## config.mk

```make
export PLATFORM = asap7
export DESIGN_NAME = multicycle_controller_flat
export DESIGN_NICKNAME = d
export VERILOG_FILES = /design/src/rtl/multicycle_controller_if.sv /design/src/rtl/multicycle_controller.sv /design/src/flat_wrapper.sv
export SDC_FILE = /design/constraint.sdc
export NUM_CORES = 1
export LEC_CHECK = 0
export ABC_AREA = 1
export BUFFER_PORTS_ARGS = -buffer_cell BUFx4_ASAP7_75t_R
export CORE_UTILIZATION = 50
export CORNER = TC
export DETAILED_ROUTE_END_ITERATION = 8
export GPL_TIMING_DRIVEN = 1
export PLACE_DENSITY = 0.78
export SLEW_MARGIN = 20
export SYNTH_ARGS = -nofsm -noshare
export SYNTH_HDL_FRONTEND = slang
export SYNTH_SLANG_ARGS = --single-unit
```

## constraint.sdc

```tcl
# times in ps, capacitances in fF
create_clock -name clk -period 640 [get_ports clk]
set_clock_uncertainty 20 [all_clocks]
set_input_delay 128 -clock clk [delete_from_list [all_inputs] [get_ports clk]]
set_output_delay 128 -clock clk [all_outputs]
set_load 5 [all_outputs]
```

## src/rtl/multicycle_controller_if.sv

```systemverilog
// Request/ready handshake between the multicycle controller and the unified memory port.
interface multicycle_controller_if;
  logic mem_req;
  logic mem_we;
  logic mem_addr_sel;
  logic mem_ready;

  modport master (output mem_req, output mem_we, output mem_addr_sel, input mem_ready);
  modport slave  (input mem_req, input mem_we, input mem_addr_sel, output mem_ready);
endinterface

```

## src/rtl/multicycle_controller.sv

```systemverilog
// Control FSM sequencing the shared multicycle RV32 datapath (R-type, OP-IMM, LH, SH, BEQ).
// Optional feature macro ILLEGAL_TRAP_EN: unknown opcodes trap to HALT instead of acting as NOPs.
module multicycle_controller #(
  parameter int unsigned MEM_TIMEOUT = 15,
  parameter int unsigned TO_W        = 8
) (
  input  logic                           clk,
  input  logic                           rst_n,
  multicycle_controller_if.master        mem,
  input  logic [6:0]                     opcode,
  input  logic                           zero,
  output logic                           ir_write,
  output logic                           pc_write,
  output logic                           pc_src,
  output logic [1:0]                     imm_type,
  output logic [1:0]                     alu_src_b,
  output logic [1:0]                     alu_op,
  output logic                           reg_write,
  output logic                           wb_sel,
  output logic                           instr_retired,
  output logic                           mem_err,
  output logic                           illegal,
  output logic [2:0]                     state
);

  typedef enum logic [2:0] {
    ST_START  = 3'd0,
    ST_FETCH  = 3'd1,
    ST_DECODE = 3'd2,
    ST_EXEC   = 3'd3,
    ST_MEM    = 3'd4,
    ST_WB     = 3'd5,
    ST_ERROR  = 3'd6,
    ST_HALT   = 3'd7
  } state_e;

  localparam logic [6:0]      OP_R     = 7'b0110011;
  localparam logic [6:0]      OP_IMM   = 7'b0010011;
  localparam logic [6:0]      OP_LH    = 7'b0000011;
  localparam logic [6:0]      OP_SH    = 7'b0100011;
  localparam logic [6:0]      OP_BEQ   = 7'b1100011;
  localparam logic [TO_W-1:0] LIMIT_C  = TO_W'(MEM_TIMEOUT);
  localparam logic [TO_W-1:0] ONE_C    = TO_W'(1);

  state_e          state_r;
  state_e          state_nxt_s;
  logic [TO_W-1:0] wait_cnt_r;
  logic            mem_err_r;
  logic            is_r_s, is_imm_s, is_lh_s, is_sh_s, is_beq_s, supported_s;
  logic            waiting_s, timeout_s;

  assign is_r_s      = (opcode == OP_R);
  assign is_imm_s    = (opcode == OP_IMM);
  assign is_lh_s     = (opcode == OP_LH);
  assign is_sh_s     = (opcode == OP_SH);
  assign is_beq_s    = (opcode == OP_BEQ);
  assign supported_s = is_r_s | is_imm_s | is_lh_s | is_sh_s | is_beq_s;

  // Ready in the limit cycle still completes; only a stalled limit cycle times out.
  assign waiting_s = ((state_r == ST_FETCH) || (state_r == ST_MEM)) && !mem.mem_ready;
  assign timeout_s = waiting_s && (wait_cnt_r == LIMIT_C);

  // Next-state selection.
  always_comb begin
    state_nxt_s = state_r;
    case (state_r)
      ST_START:  state_nxt_s = ST_FETCH;
      ST_FETCH: begin
        if (mem.mem_ready)  state_nxt_s = ST_DECODE;
        else if (timeout_s) state_nxt_s = ST_ERROR;
        else                state_nxt_s = ST_FETCH;
      end
      ST_DECODE: begin
        if (supported_s) state_nxt_s = ST_EXEC;
`ifdef ILLEGAL_TRAP_EN
        else             state_nxt_s = ST_HALT;
`else
        else             state_nxt_s = ST_FETCH;
`endif
      end
      ST_EXEC: begin
        if (is_r_s || is_imm_s)      state_nxt_s = ST_WB;
        else if (is_lh_s || is_sh_s) state_nxt_s = ST_MEM;
        else                         state_nxt_s = ST_FETCH;
      end
      ST_MEM: begin
        if (mem.mem_ready)  state_nxt_s = is_sh_s ? ST_FETCH : ST_WB;
        else if (timeout_s) state_nxt_s = ST_ERROR;
        else                state_nxt_s = ST_MEM;
      end
      ST_WB:     state_nxt_s = ST_FETCH;
      ST_ERROR:  state_nxt_s = ST_ERROR;
      ST_HALT:   state_nxt_s = ST_HALT;
      default:   state_nxt_s = ST_START;
    endcase
  end

`ifdef ILLEGAL_TRAP_EN
  logic illegal_r;
  assign illegal = illegal_r;
`else
  assign illegal = 1'b0;
`endif

  // State register, memory wait counter and sticky fault flags.
  always_ff @(posedge clk or negedge rst_n) begin
    if (!rst_n) begin
      state_r    <= ST_START;
      wait_cnt_r <= '0;
      mem_err_r  <= 1'b0;
`ifdef ILLEGAL_TRAP_EN
      illegal_r  <= 1'b0;
`endif
    end else begin
      state_r <= state_nxt_s;
      if (state_nxt_s != state_r) wait_cnt_r <= '0;
      else if (waiting_s)         wait_cnt_r <= wait_cnt_r + ONE_C;
      else                        wait_cnt_r <= wait_cnt_r;
      if (state_nxt_s == ST_ERROR) mem_err_r <= 1'b1;
      else                         mem_err_r <= mem_err_r;
`ifdef ILLEGAL_TRAP_EN
      if (state_nxt_s == ST_HALT) illegal_r <= 1'b1;
      else                        illegal_r <= illegal_r;
`endif
    end
  end

  assign state   = state_r;
  assign mem_err = mem_err_r;

  // Strobe decode from the state plus opcode, zero and mem_ready.
  always_comb begin
    mem.mem_req      = 1'b0;
    mem.mem_we       = 1'b0;
    mem.mem_addr_sel = 1'b0;
    ir_write         = 1'b0;
    pc_write         = 1'b0;
    pc_src           = 1'b0;
    imm_type         = 2'b00;
    alu_src_b        = 2'b00;
    alu_op           = 2'b00;
    reg_write        = 1'b0;
    wb_sel           = 1'b0;
    instr_retired    = 1'b0;
    case (state_r)
      ST_FETCH: begin
        mem.mem_req = 1'b1;
        if (mem.mem_ready) begin
          ir_write = 1'b1;
          pc_write = 1'b1;
        end else begin
          ir_write = 1'b0;
          pc_write = 1'b0;
        end
      end
      ST_DECODE: begin
        if (is_sh_s)       imm_type = 2'b01;
        else if (is_beq_s) imm_type = 2'b10;
        else               imm_type = 2'b00;
      end
      ST_EXEC, ST_WB: begin
        if (is_r_s) begin
          alu_op = 2'b10;
        end else if (is_imm_s) begin
          alu_op    = 2'b10;
          alu_src_b = 2'b01;
        end else if (is_lh_s || is_sh_s) begin
          alu_src_b = 2'b01;
        end else if (is_beq_s) begin
          alu_op = 2'b01;
        end else begin
          alu_op = 2'b00;
        end
        if (state_r == ST_WB) begin
          reg_write     = 1'b1;
          wb_sel        = is_lh_s;
          instr_retired = 1'b1;
        end else if (is_beq_s) begin
          instr_retired = 1'b1;
          pc_write      = zero;
          pc_src        = zero;
        end else begin
          instr_retired = 1'b0;
        end
      end
      ST_MEM: begin
        mem.mem_req      = 1'b1;
        mem.mem_addr_sel = 1'b1;
        mem.mem_we       = is_sh_s;
        alu_src_b        = 2'b01;
        instr_retired    = is_sh_s & mem.mem_ready;
      end
      default: begin
        mem.mem_req = 1'b0;
      end
    endcase
  end

endmodule

```

## src/flat_wrapper.sv

```systemverilog
// flat-port wrapper written by rule: the top's interface ports become plain ports
module multicycle_controller_flat 
#(
  parameter int unsigned MEM_TIMEOUT = 15,
  parameter int unsigned TO_W        = 8
)
  (clk, rst_n, opcode, zero, ir_write, pc_write, pc_src, imm_type, alu_src_b, alu_op, reg_write, wb_sel, instr_retired, mem_err, illegal, state, mem_mem_req, mem_mem_we, mem_mem_addr_sel, mem_mem_ready);
  multicycle_controller_if mem_i ();
  input  logic clk;
  input  logic rst_n;
  input  logic [6:0] opcode;
  input  logic zero;
  output logic ir_write;
  output logic pc_write;
  output logic pc_src;
  output logic [1:0] imm_type;
  output logic [1:0] alu_src_b;
  output logic [1:0] alu_op;
  output logic reg_write;
  output logic wb_sel;
  output logic instr_retired;
  output logic mem_err;
  output logic illegal;
  output logic [2:0] state;
  output wire logic [$bits(mem_i.mem_req)-1:0] mem_mem_req;
  output wire logic [$bits(mem_i.mem_we)-1:0] mem_mem_we;
  output wire logic [$bits(mem_i.mem_addr_sel)-1:0] mem_mem_addr_sel;
  input wire logic [$bits(mem_i.mem_ready)-1:0] mem_mem_ready;
  assign mem_mem_req = mem_i.mem_req;
  assign mem_mem_we = mem_i.mem_we;
  assign mem_mem_addr_sel = mem_i.mem_addr_sel;
  assign mem_i.mem_ready = mem_mem_ready;
  multicycle_controller #(.MEM_TIMEOUT(MEM_TIMEOUT), .TO_W(TO_W)) u_core (.clk(clk), .rst_n(rst_n), .mem(mem_i), .opcode(opcode), .zero(zero), .ir_write(ir_write), .pc_write(pc_write), .pc_src(pc_src), .imm_type(imm_type), .alu_src_b(alu_src_b), .alu_op(alu_op), .reg_write(reg_write), .wb_sel(wb_sel), .instr_retired(instr_retired), .mem_err(mem_err), .illegal(illegal), .state(state));
endmodule
```

### Yosys cells after proc, flatten, opt, wreduce, memory -nomap -nowiden

Index checks and enable logic that the tools add are counted.

* output and inout bits: 20
* flip-flop bits (word level): 12

* reduce and logical (&&, ||, !) cells: 11
* muxes and demuxes: 39
* equal/unequal tests: 15
* bitwise operators: 5
* add/sub/neg operators: 1

Operators with widths (number)
* $mux 2: 11
* $pmux 3 s7: 1
* $mux 3: 6
* $mux 1: 16
* $mux 8: 2
* $eq 3x3->1 const B: 5
* $eq 7x6->1 const B: 2
* $add 8x1->8 const B: 1
* $eq 8x4->1 const B: 1
* $eq 7x2->1 const B: 1
* $eq 7x5->1 const B: 1
* $eq 7x7->1 const B: 1
* $eq 3x2->1 const B: 2
* $reduce_or 2->1: 3
* $or 1x1->1: 4
* $pmux 1 s2: 2
* $pmux 2 s2: 1
* $eq 3x1->1 const B: 1
* $logic_not 3->1: 1
* $logic_or 1x1->1: 3
* $ne 3x3->1: 1
* $logic_and 1x1->1: 2
* $reduce_bool 2->1: 1
* $and 1x1->1: 1
* $logic_not 1->1: 1

### Depth between registers and ports, before layout

Gate-level depths: netlist of run 1.

* depth in word-level cells: 9
* depth in mapped cells: 11
* mapped depth without buffers: 10

### Least setup slack after synthesis of run 1

OpenSTA, ideal clock, no wires.

* path kind: register to output
* start: reg u_core.state_r[0] (netlist: u_core.state[0])
* end: out instr_retired
* arrival: 294.7 ps
* cell stages (with the launch flop): 8
* path slack: 197.3 ps
* cells stage by stage: DFFASRHQNx1 > INVx3 > AND3x1 > INVx1 > NAND2x1 > AND2x4 > INVx1 > NAND2x1

* longest elaborated chain between the ends: 3
* elaborated cells between the ends (all ways): 6
* classes of those cells: 3 x eq/ne; 2 x mux; 1 x reduce/logical

Ends and longest elaborated chain
* from (decl): line multicycle_controller.sv:45 `state_e state_r;`
* from (signal assigned): line multicycle_controller.sv:115 `state_r <= state_nxt_s;`
* $eq 3x3->1 or $eq 3x2->1 (tied branches): line multicycle_controller.sv:145, multicycle_controller.sv:174
* $mux 1 or $reduce_or 2->1 (tied branches): line multicycle_controller.sv:174, multicycle_controller.sv:145
* $pmux 1 s2 *: line multicycle_controller.sv:145 `case (state_r)`
* to (decl): line flat_wrapper.sv:21 `output logic instr_retired;`

Mark *: on every way between the ends. The rest lies on a longest branch, timed or not.

### Final worst setup path of run 1

* start: reg u_core.state_r[2] (netlist: u_core.state[2])
* end: out instr_retired

Same word-level chain as after synthesis.

==> flow_summary_export.csv, run 1 <==
group,metric,value,unit
outcome,status,"completed",
global_route,grt_pass1_vias,1209,
critical_path,path_class,"reg -> out",
yosys,syn_inst,142,
critical_path,cp_cell_sequence,"NOR2x1 -> INVx2 -> OAI21x1 -> NOR2x1 -> NAND3x1 -> NAND2x1 -> BUFx4",
floorplan,ioPinCount,31,
yosys,async_reset_ff_frac,1.00,
critical_path,cp_top_family,"simple AND/OR/NAND/NOR gates",
cts,worstSkewPairLatency,40,ps
placed_design,port_buffers,28,
cts,cts_resized,0,
detailed_routing,wire_per_inst,1.44,µm
yosys,synthDistinctLibCells,30,
sta,tightest_slew,121,ps
critical_path,startpoint,"u_core.state[2]$_DFF_PN0_",
sta,grt_setup_unrepaired,"false",
sta,finalMaxSlewViolations,0,
detailed_routing,drt_iter0_drc,23,
global_route,overflow,0,
cts,cts_buffers,3,
layout,num-nets-final,194,
pwr,p_total,34.7,µW
critical_path,slowest_delay,111,ps
layout,num_antenna_cells,0,
sta,fmax,2020,MHz
yosys,yosysWarnings,1,
sta,slew_headroom,0.621,
cts,cts.sinks,12,
pwr,power_density,1530,nW/µm²
floorplan,fp.dieW,8.05,µm
critical_path,worst_ep_arrival_time,348,ps
layout,final_area,22.6,µm²
critical_path,cp.required,492,ps
pwr,peakVddDrop,0.000493,V
critical_path,r2r-start,"u_core.state[2]$_DFF_PN0_",
layout,drive_gt1_frac,0.326,
cts,clk_pin_slew,22,ps
yosys,yosys.area.top_type,"DFFASRHQNx1",
critical_path,cpMaxStageDelayCell,"DFFASRHQNx1",
sta,hold_viol_final,0,
yosys,yosys_most_used_dff,"DFFASRHQNx1",
global_route,grt_start_max_net_pins,13,
critical_path,critical_path.max_fanout,6,
yosys,synth_common_cells,"23 x NAND2x1, 16 x NOR2x1, 14 x INVx1",
worst_hold_path,holdPathStages,2,
critical_path,cpMostUsedCell,"NOR2x1",
yosys,syn_avg_cell_area,0.129,µm²
cts,holdBufCountCts,0,
cts,cts_setup_buffers,0,
floorplan,die-area,64.8,µm²
run,drv_cap,0,
yosys,ys_seq_elements,12,
critical_path,crit_path_end_kind,"primary output",
floorplan,row_count,22,
detailed_routing,vias,1246,
critical_path,path_buf_inv,2,
global_route,track_usage,0.0653,
critical_path,r2r_cells,7,
critical_path,critPathLaunchType,"flop",
yosys,netlist_area,18.3,µm²
layout,finish.utilization,0.636,
detailed_routing,first_pass_iters,2,
yosys,synth_sequential_area_ratio,0.248,
critical_path,reg2reg_slack,288,ps
pwr,p_leak,0.0209,µW
worst_hold_path,min-delay-path-class,"reg -> reg",
floorplan,core_area,35.6,µm²
sta,finalSetupTns,0,ps
detailed_routing,routed_via_density,5.54,
layout,fill_cells,207,
cts,cts_tree,"done",
placed_design,placed_cell_area,22.4,µm²
placed_design,gp_congestion,0.496,
yosys,synth_most_common_cell,"NAND2x1",
yosys,synth.top_cell.area_share,0.248,
global_route,grt_pass1_wl,555,µm
sta,period_share,0.775,
placed_design,hpwl,281,µm
sta,setup_viol,0,
floorplan,start_util,0.514,
worst_hold_path,hold_start,"u_core.mem_err$_DFFE_PN0P_",
detailed_routing,drt-total-wl,323,µm
floorplan,die_y,8.05,µm
layout,syn2layout_area_growth,23.6,%
worst_hold_path,hold_path_end,"u_core.mem_err$_DFFE_PN0P_",
critical_path,worstReg2RegEnd,"u_core.wait_cnt_r[3]$_DFFE_PN0P_",
yosys,ys_top_cells_by_area,"DFFASRHQNx1 25%, NAND2x1 11%, NOR3x1 11%",
cts,clockBufferDepth,2,
detailed_routing,drtAntennaViolNets,0,
sta,min_period,496,ps
detailed_routing,drc,0,
cts,clockRootBuffer,"BUFx2",
cts,htree_levels,1,
worst min-delay path, delay by kind of cell, from the launching register on:
family	cells	cell delay (ps)
buf+inv	1	10
compound gates	1	19
flops	1	54
final cells by class:
cell class              count  area [µm²]  area share
clock buffers               3       0.219     0.00966
inverters                  21        1.24      0.0547
multi-input cells         103        11.9       0.525
flip-flops and latches     12        4.55       0.201
well taps                  44        1.28      0.0567
tie cells                  14       0.612      0.0270
repair buffers             28        2.86       0.126
power by group:
part           total (µW)  internal [µW]  leakage [µW]  switching [µW]
clock network        11.7           4.85      0.000205            6.85
logic                8.04           3.00        0.0188            5.01
registers            15.0           14.9       0.00192           0.153
through the flow:
stage / worst slack [ps] / std cells / hold slack [ps]
4_1_cts: 144 / 225 / 47.5
3_3_place_gp: 158 / 222 / 47.3
6_report: 144 / 225 / 47.7
3_5_place_dp: 156 / 222 / 48.3
2_1_floorplan: 197 / 154 / 60.1
5_1_grt: 131 / 225 / 50.4
cell families after synthesis:
logic type,count (synthesis),share of synthesized area
flops,12,0.248
other cells,2,0.00478
simple gates,79,0.490
buf+inv,25,0.0979
xor+xnor,5,0.0438
compound gates,19,0.115
cell usage in the layout (no fill, tap or decap):
cell type	Yosys	final
AND2x4	1	1
BUFx2	2	3
AOI21x1	6	6
INVx2	2	2
INVx1	14	14
NOR3x1	12	12
INVx3	2	2
BUFx4	0	28
INVx11	1	1
AND4x1	1	1
TIEHIx1	1	12
NAND3x1	7	7
DFFASRHQNx1	12	12
OAI21x1	8	8
INVx4	2	2
XOR2x2	1	1
TIELOx1	1	2
AO21x1	3	3
AND3x4	1	1
NAND2x1	23	23
NOR2x1	16	16
OR4x1	1	1
NOR2x2	5	5
XNOR2x2	4	4
AND2x2	5	5
AO32x1	1	1
OA21x2	1	1
AND3x1	4	4
NAND2x2	3	3
layer usage:
| metal | global-route usage | routed length, µm |
|---|---|---|
| M2 | 0.148 | 124 |
| M3 | 0.136 | 162 |
| M4 | 0.0157 | 28 |
| M5 | 0.0152 | 7 |
| M6 | 0 | 0 |
| M7 | 0 | 0 |
state kept, by name, indices dropped and copies added, names as in the netlist:
name and cells:
u_core.mem_err 1, u_core.wait_cnt_r 8, u_core.state 3
how the worst max path moves through the flow:
stage               endpoint  slack [ps]  cells past startpoint
2_1_floorplan  instr_retired         197                      7
3_3_place_gp   instr_retired         158                     10
3_5_place_dp   instr_retired         156                     10
4_1_cts        instr_retired         144                      7
5_1_grt        instr_retired         131                      7
6_report       instr_retired         144                      7
Note: power is estimated with default switching activity, not from simulation.
==> run 2, diff against run 1 <==
- clock period: 640 -> 505 ps (I/O delays scaled with it)
==> run 2 against run 1 <==
  * Cell area grew 1.5%
  * Core utilization increased by 0.98 points
  * Die area is the same
  * First-iteration DRC count is 35% lower
  * Global-route usage is 0.057 points higher
  * Largest power group is now clock
  * Highest routed layer unchanged
  * Register-to-register slack got worse by 110 ps
  * Cell count grew 1.3%
  * Count of clock-buffer cells in the layout is 1 higher
  * Critical path type unchanged
  * Sequential share of layout area shrank 0.31 points
  * Non-clock buffer count up 2
  * Flip-flop and latch count unchanged
  * Clock power increased by 88%
==> flow_summary_export.csv, run 2 (synthesis gave the netlist of run 1 again) <==
group,metric,value,unit
outcome,status,"completed",
layout,regMostFlops,"u_core.wait_cnt_r",
cts,clockBufferDepth,2,
cts,cts_buffers,3,
detailed_routing,vias,1268,
sta,period_share,0.873,
layout,final_common_cell,"BUFx4",
pwr,power_density,2220,nW/µm²
sta,fmax,2270,MHz
cts,holdBufCountCts,0,
layout,finish.utilization,0.646,
critical_path,crit_path_end_kind,"primary output",
floorplan,ioPinCount,31,
sta,tightest_slew,83.9,ps
floorplan,die_y,8.05,µm
cts,clk_pin_slew,23,ps
critical_path,worst_ep_arrival_time,320,ps
layout,num-nets-final,196,
pwr,peakVddDrop,0.000715,V
placed_design,gp_congestion,0.492,
detailed_routing,first_pass_iters,4,
pwr,power_switching,15.8,µW
cts,htree_levels,1,
global_route,grt_pass1_vias,1234,
cts,cts.sinks,12,
critical_path,cpMaxStageDelayCell,"DFFASRHQNx1",
layout,num_antenna_cells,0,
critical_path,critPathLaunchType,"flop",
detailed_routing,m3_length,168,µm
layout,syn2layout_area_growth,25.6,%
detailed_routing,routed-wl-m4,26,µm
detailed_routing,m2_length,123,µm
pwr,clockPowerShare,0.430,
critical_path,cp.required,384,ps
detailed_routing,drtAntennaViolNets,0,
detailed_routing,drc,0,
detailed_routing,wire_per_inst,1.44,µm
layout,largest_reg_flops,8,
critical_path,path_class,"reg -> out",
cts,worstSkewPairLatency,41,ps
pwr,p_leak,0.0216,µW
detailed_routing,drt-total-wl,328,µm
layout,final_cell_mix,"28 x BUFx4, 23 x NAND2x1, 16 x NOR2x1, 14 x INVx1",
floorplan,die-area,64.8,µm²
layout,final_cells,228,
sta,finalSetupTns,0,ps
run,drv_cap,0,
global_route,grt_start_max_net_pins,13,
floorplan,start_util,0.514,
placed_design,hpwl,283,µm
placed_design,dp.cells,224,
pwr,comb_power_share,0.198,
sta,grt_setup_unrepaired,"false",
floorplan,row_count,22,
layout,drive_gt1_frac,0.337,
layout,fill_cells,190,
floorplan,core_area,35.6,µm²
sta,min_period,441,ps
global_route,grt_pass1_wl,559,µm
detailed_routing,routed_via_density,5.56,
cts,clockRootBuffer,"BUFx2",
worst_hold_path,min-delay-path-class,"in -> async",
sta,hold_viol_final,0,
floorplan,fp.dieW,8.05,µm
sta,setup_viol,0,
sta,finalMaxSlewViolations,0,
cts,cts_resized,0,
critical_path,critical_path.max_fanout,7,
detailed_routing,drt_iter0_drc,15,
global_route,overflow,0,
cts,cts_tree,"done",
cts,cts_setup_buffers,0,
pwr,cellInternalPower,35.3,µW
placed_design,port_buffers,28,
pwr,sw_frac_of_total,0.309,
critical_path,reg2reg_slack,173,ps
pwr,seq_power_share,0.372,
sta,slew_headroom,0.738,
critical_path,cp_cell_sequence,"INVx3 -> AND3x1 -> INVx1 -> NAND2x1 -> AND2x4 -> INVx1 -> NAND2x1 -> BUFx4",
global_route,track_usage,0.0659,
critical_path,slowest_delay,87,ps
==> run 2: cell count changes in the layout (fill, tap and decap cells not counted), sizes merged <==
cell,previous run,this run
BUF,31,34
==> run 2: layer usage <==
layer | part of all wire | track usage
M4 | 0.079 | 0.0151
M6 | 0 | 0
M2 | 0.38 | 0.146
M7 | 0 | 0
M5 | 0.027 | 0.0185
M3 | 0.51 | 0.139
==> run 2: path summary, 6_finish.rpt <==
path / startpoint / end / cells past startpoint
worst max-delay path: u_core.state[0]$_DFF_PN0_ / instr_retired / 8
worst min-delay path: rst_n / u_core.wait_cnt_r[7]$_DFFE_PN0P_ / 1
worst max register to register: u_core.state[1]$_DFF_PN0_ / u_core.wait_cnt_r[4]$_DFFE_PN0P_ / 9
worst min register to register: u_core.mem_err$_DFFE_PN0P_ / u_core.mem_err$_DFFE_PN0P_ / 2
max in group asynchronous: rst_n / u_core.wait_cnt_r[2]$_DFFE_PN0P_ / 1
min in group clk: u_core.mem_err$_DFFE_PN0P_ / u_core.mem_err$_DFFE_PN0P_ / 2
==> run 2: power groups by stage <==
stage	Combinational, µW	Sequential, µW	Clock [µW]
6_report	10.1	19.0	22.0
4_1_cts	10.2	19.0	22.5
2_1_floorplan	5.85	19.6	0
3_5_place_dp	10.2	19.6	0
5_1_grt	10.6	19.0	23.1
3_3_place_gp	10.1	19.6	0
==> run 2: cell type report <==
class,count,area (µm²),share of cell area
clock buffer,4,0.394,0.0171
tie,14,0.612,0.0266
tap,44,1.28,0.0558
timing repair buffer,30,3.03,0.132
inverter,21,1.24,0.0539
multi-input combinational,103,11.9,0.517
sequential,12,4.55,0.198
==> run 2: worst max-delay path: cells and delay by family (launching register included) <==
| kind | cells | cell delay (ps) |
|---|---|---|
| DFF | 1 | 87 |
| and+or+nand+nor | 4 | 97 |
| buffers and inverters | 4 | 92 |
==> run 2: metrics by stage <==
step / power [µW] / hold WS, ps / area, µm² / setup slack [ps]
2_1_floorplan: 25.4 / 59.8 / 18.8 / 89.3
3_3_place_gp: 29.6 / 47.3 / 22.6 / 77.3
3_5_place_dp: 29.7 / 47.8 / 22.6 / 74.7
4_1_cts: 51.6 / 36.6 / 23.0 / 62.0
5_1_grt: 52.7 / 36.0 / 23.0 / 51.2
6_report: 51.1 / 37.1 / 23.0 / 64.1
==> run 3, diff against run 2 <==
- RECOVER_POWER: not set -> 100
==> run 3 against run 2 <==
  * Cell count did not move
  * Non-clock buffer count did not move
  * Sequential power barely moved
  * Via count barely moved
  * Flip-flop and latch count did not move
  * Sequential share of layout area rose by 0.31 points
  * Hold slack improved by 0.18 ps
  * Largest power group unchanged
  * Highest routed layer unchanged
==> flow_summary_export.csv, run 3 (synthesis gave the netlist of run 1 again) <==
group,metric,value,unit
placed_design,dp.cells,224,
pwr,power_density,2250,nW/µm²
critical_path,r2r-start,"u_core.state[0]$_DFF_PN0_",
worst_hold_path,min-delay-path-class,"in -> async",
cts,cts_tree,"done",
floorplan,start_util,0.514,
pwr,p_total,51.0,µW
floorplan,die-area,64.8,µm²
detailed_routing,first_pass_iters,3,
layout,final_area,22.6,µm²
pwr,p_leak,0.0209,µW
cts,worstSkewPairLatency,41,ps
layout,final_common_cell,"BUFx4",
layout,syn2layout_area_growth,23.6,%
layout,num-nets-final,196,
global_route,grt_pass1_vias,1234,
floorplan,core_area,35.6,µm²
cts,cts_buffers,3,
cts,clockBufferDepth,2,
sta,setup_ws,43.8,ps
global_route,track_usage,0.0659,
critical_path,path_class,"reg -> out",
layout,largest_reg_flops,8,
sta,finalSetupTns,0,ps
detailed_routing,wire_per_inst,1.45,µm
layout,final_cell_mix,"27 x BUFx4, 23 x NAND2x1, 18 x NOR2x1, 17 x INVx1",
pwr,peakVddDrop,0.000711,V
global_route,overflow,0,
critical_path,crit_path_end_kind,"primary output",
sta,finalMaxSlewViolations,0,
global_route,grt_start_max_net_pins,13,
critical_path,r2r_cells,8,
critical_path,slowest_delay,80,ps
detailed_routing,vias,1267,
critical_path,reg2reg_slack,130,ps
run,drv_cap,0,
cts,htree_levels,1,
critical_path,worstReg2RegEnd,"u_core.wait_cnt_r[4]$_DFFE_PN0P_",
layout,fill_cells,196,
sta,fmax,2170,MHz
sta,hold_viol_final,0,
cts,holdBufCountCts,0,
detailed_routing,drt-total-wl,330,µm
sta,grt_setup_unrepaired,"false",
placed_design,pre_cts_slack,74.7,ps
critical_path,endpoint,"instr_retired",
critical_path,cp_cell_sequence,"INVx1 -> AND3x1 -> INVx1 -> NAND2x1 -> AND2x4 -> INVx1 -> NAND2x1 -> BUFx4",
placed_design,placed_cell_area,22.6,µm²
sta,period_share,0.913,
placed_design,hpwl,283,µm
placed_design,gp_congestion,0.492,
sta,slew_headroom,0.668,
sta,setup_viol,0,
floorplan,ioPinCount,31,
outcome,status,"completed",
detailed_routing,drc,0,
critical_path,critical_path.max_fanout,7,
critical_path,cpMostUsedCell,"INVx1",
critical_path,critPathLaunchType,"flop",
cts,cts_resized,0,
floorplan,row_count,22,
sta,tightest_slew,106,ps
critical_path,startpoint,"u_core.state[0]$_DFF_PN0_",
cts,cts_setup_buffers,0,
critical_path,cpMaxStageDelayCell,"DFFASRHQNx1",
critical_path,worst_ep_arrival_time,340,ps
sta,min_period,461,ps
layout,num_antenna_cells,0,
placed_design,port_buffers,28,
floorplan,die_y,8.05,µm
global_route,grt_pass1_wl,559,µm
cts,clk_pin_slew,23,ps
detailed_routing,routed_via_density,5.56,
layout,regMostFlops,"u_core.wait_cnt_r",
detailed_routing,drt_iter0_drc,13,
cts,clockRootBuffer,"BUFx2",
critical_path,cp.required,384,ps
layout,drive_gt1_frac,0.310,
layout,final_cells,228,
cts,cts.sinks,12,
detailed_routing,drtAntennaViolNets,0,
floorplan,fp.dieW,8.05,µm
run 3: how the worst min path moves through the flow:
stage                                    start                          endpoint  slack (ps)  depth (start not counted)
floorplan                                rst_n        u_core.mem_err$_DFFE_PN0P_          60                          0
global placement    u_core.mem_err$_DFFE_PN0P_        u_core.mem_err$_DFFE_PN0P_          47                          2
detailed placement  u_core.mem_err$_DFFE_PN0P_        u_core.mem_err$_DFFE_PN0P_          48                          2
CTS                                      rst_n  u_core.wait_cnt_r[6]$_DFFE_PN0P_          37                          1
global route                             rst_n         u_core.state[0]$_DFF_PN0_          37                          1
finish                                   rst_n  u_core.wait_cnt_r[6]$_DFFE_PN0P_          37                          1
run 3: report_power, final:
part | leakage (µW) | internal, µW | switching, µW
registers | 0.00192 | 18.8 | 0.179
clock network | 0.000443 | 12.7 | 9.29
logic | 0.0185 | 3.72 | 6.32
run 3: area by class of cell:
| type | instances | area (µm²) | share of cell area |
|---|---|---|---|
| clock buffer | 4 | 0.394 | 0.0174 |
| multi-input combinational | 103 | 11.7 | 0.515 |
| inverter | 21 | 1.17 | 0.0515 |
| tie | 14 | 0.612 | 0.0270 |
| tap | 44 | 1.28 | 0.0567 |
| sequential | 12 | 4.55 | 0.201 |
| timing repair buffer | 30 | 2.97 | 0.131 |
run 3: worst max-delay path: cells and delay by family (launching register included):
kind	cells	cell delay, ps
buf+inv	4	114
simple gates	4	104
flops	1	80
run 3: metal layers:
metal	up-vias	track usage	wire length, µm
M1	517	-	-
M2	672	0.146	125
M3	66	0.139	171
M4	12	0.0151	23
M5	0	0.0185	9
M6	0	0	0
M7	-	0	0
run 3: stage by stage:
step,hold slack [ps],util
final,37.3,0.636
after global routing,37.1,0.636
after floorplan,59.8,-
after global placement,47.3,0.635
after CTS,36.6,0.646
after detailed placement,47.8,0.635
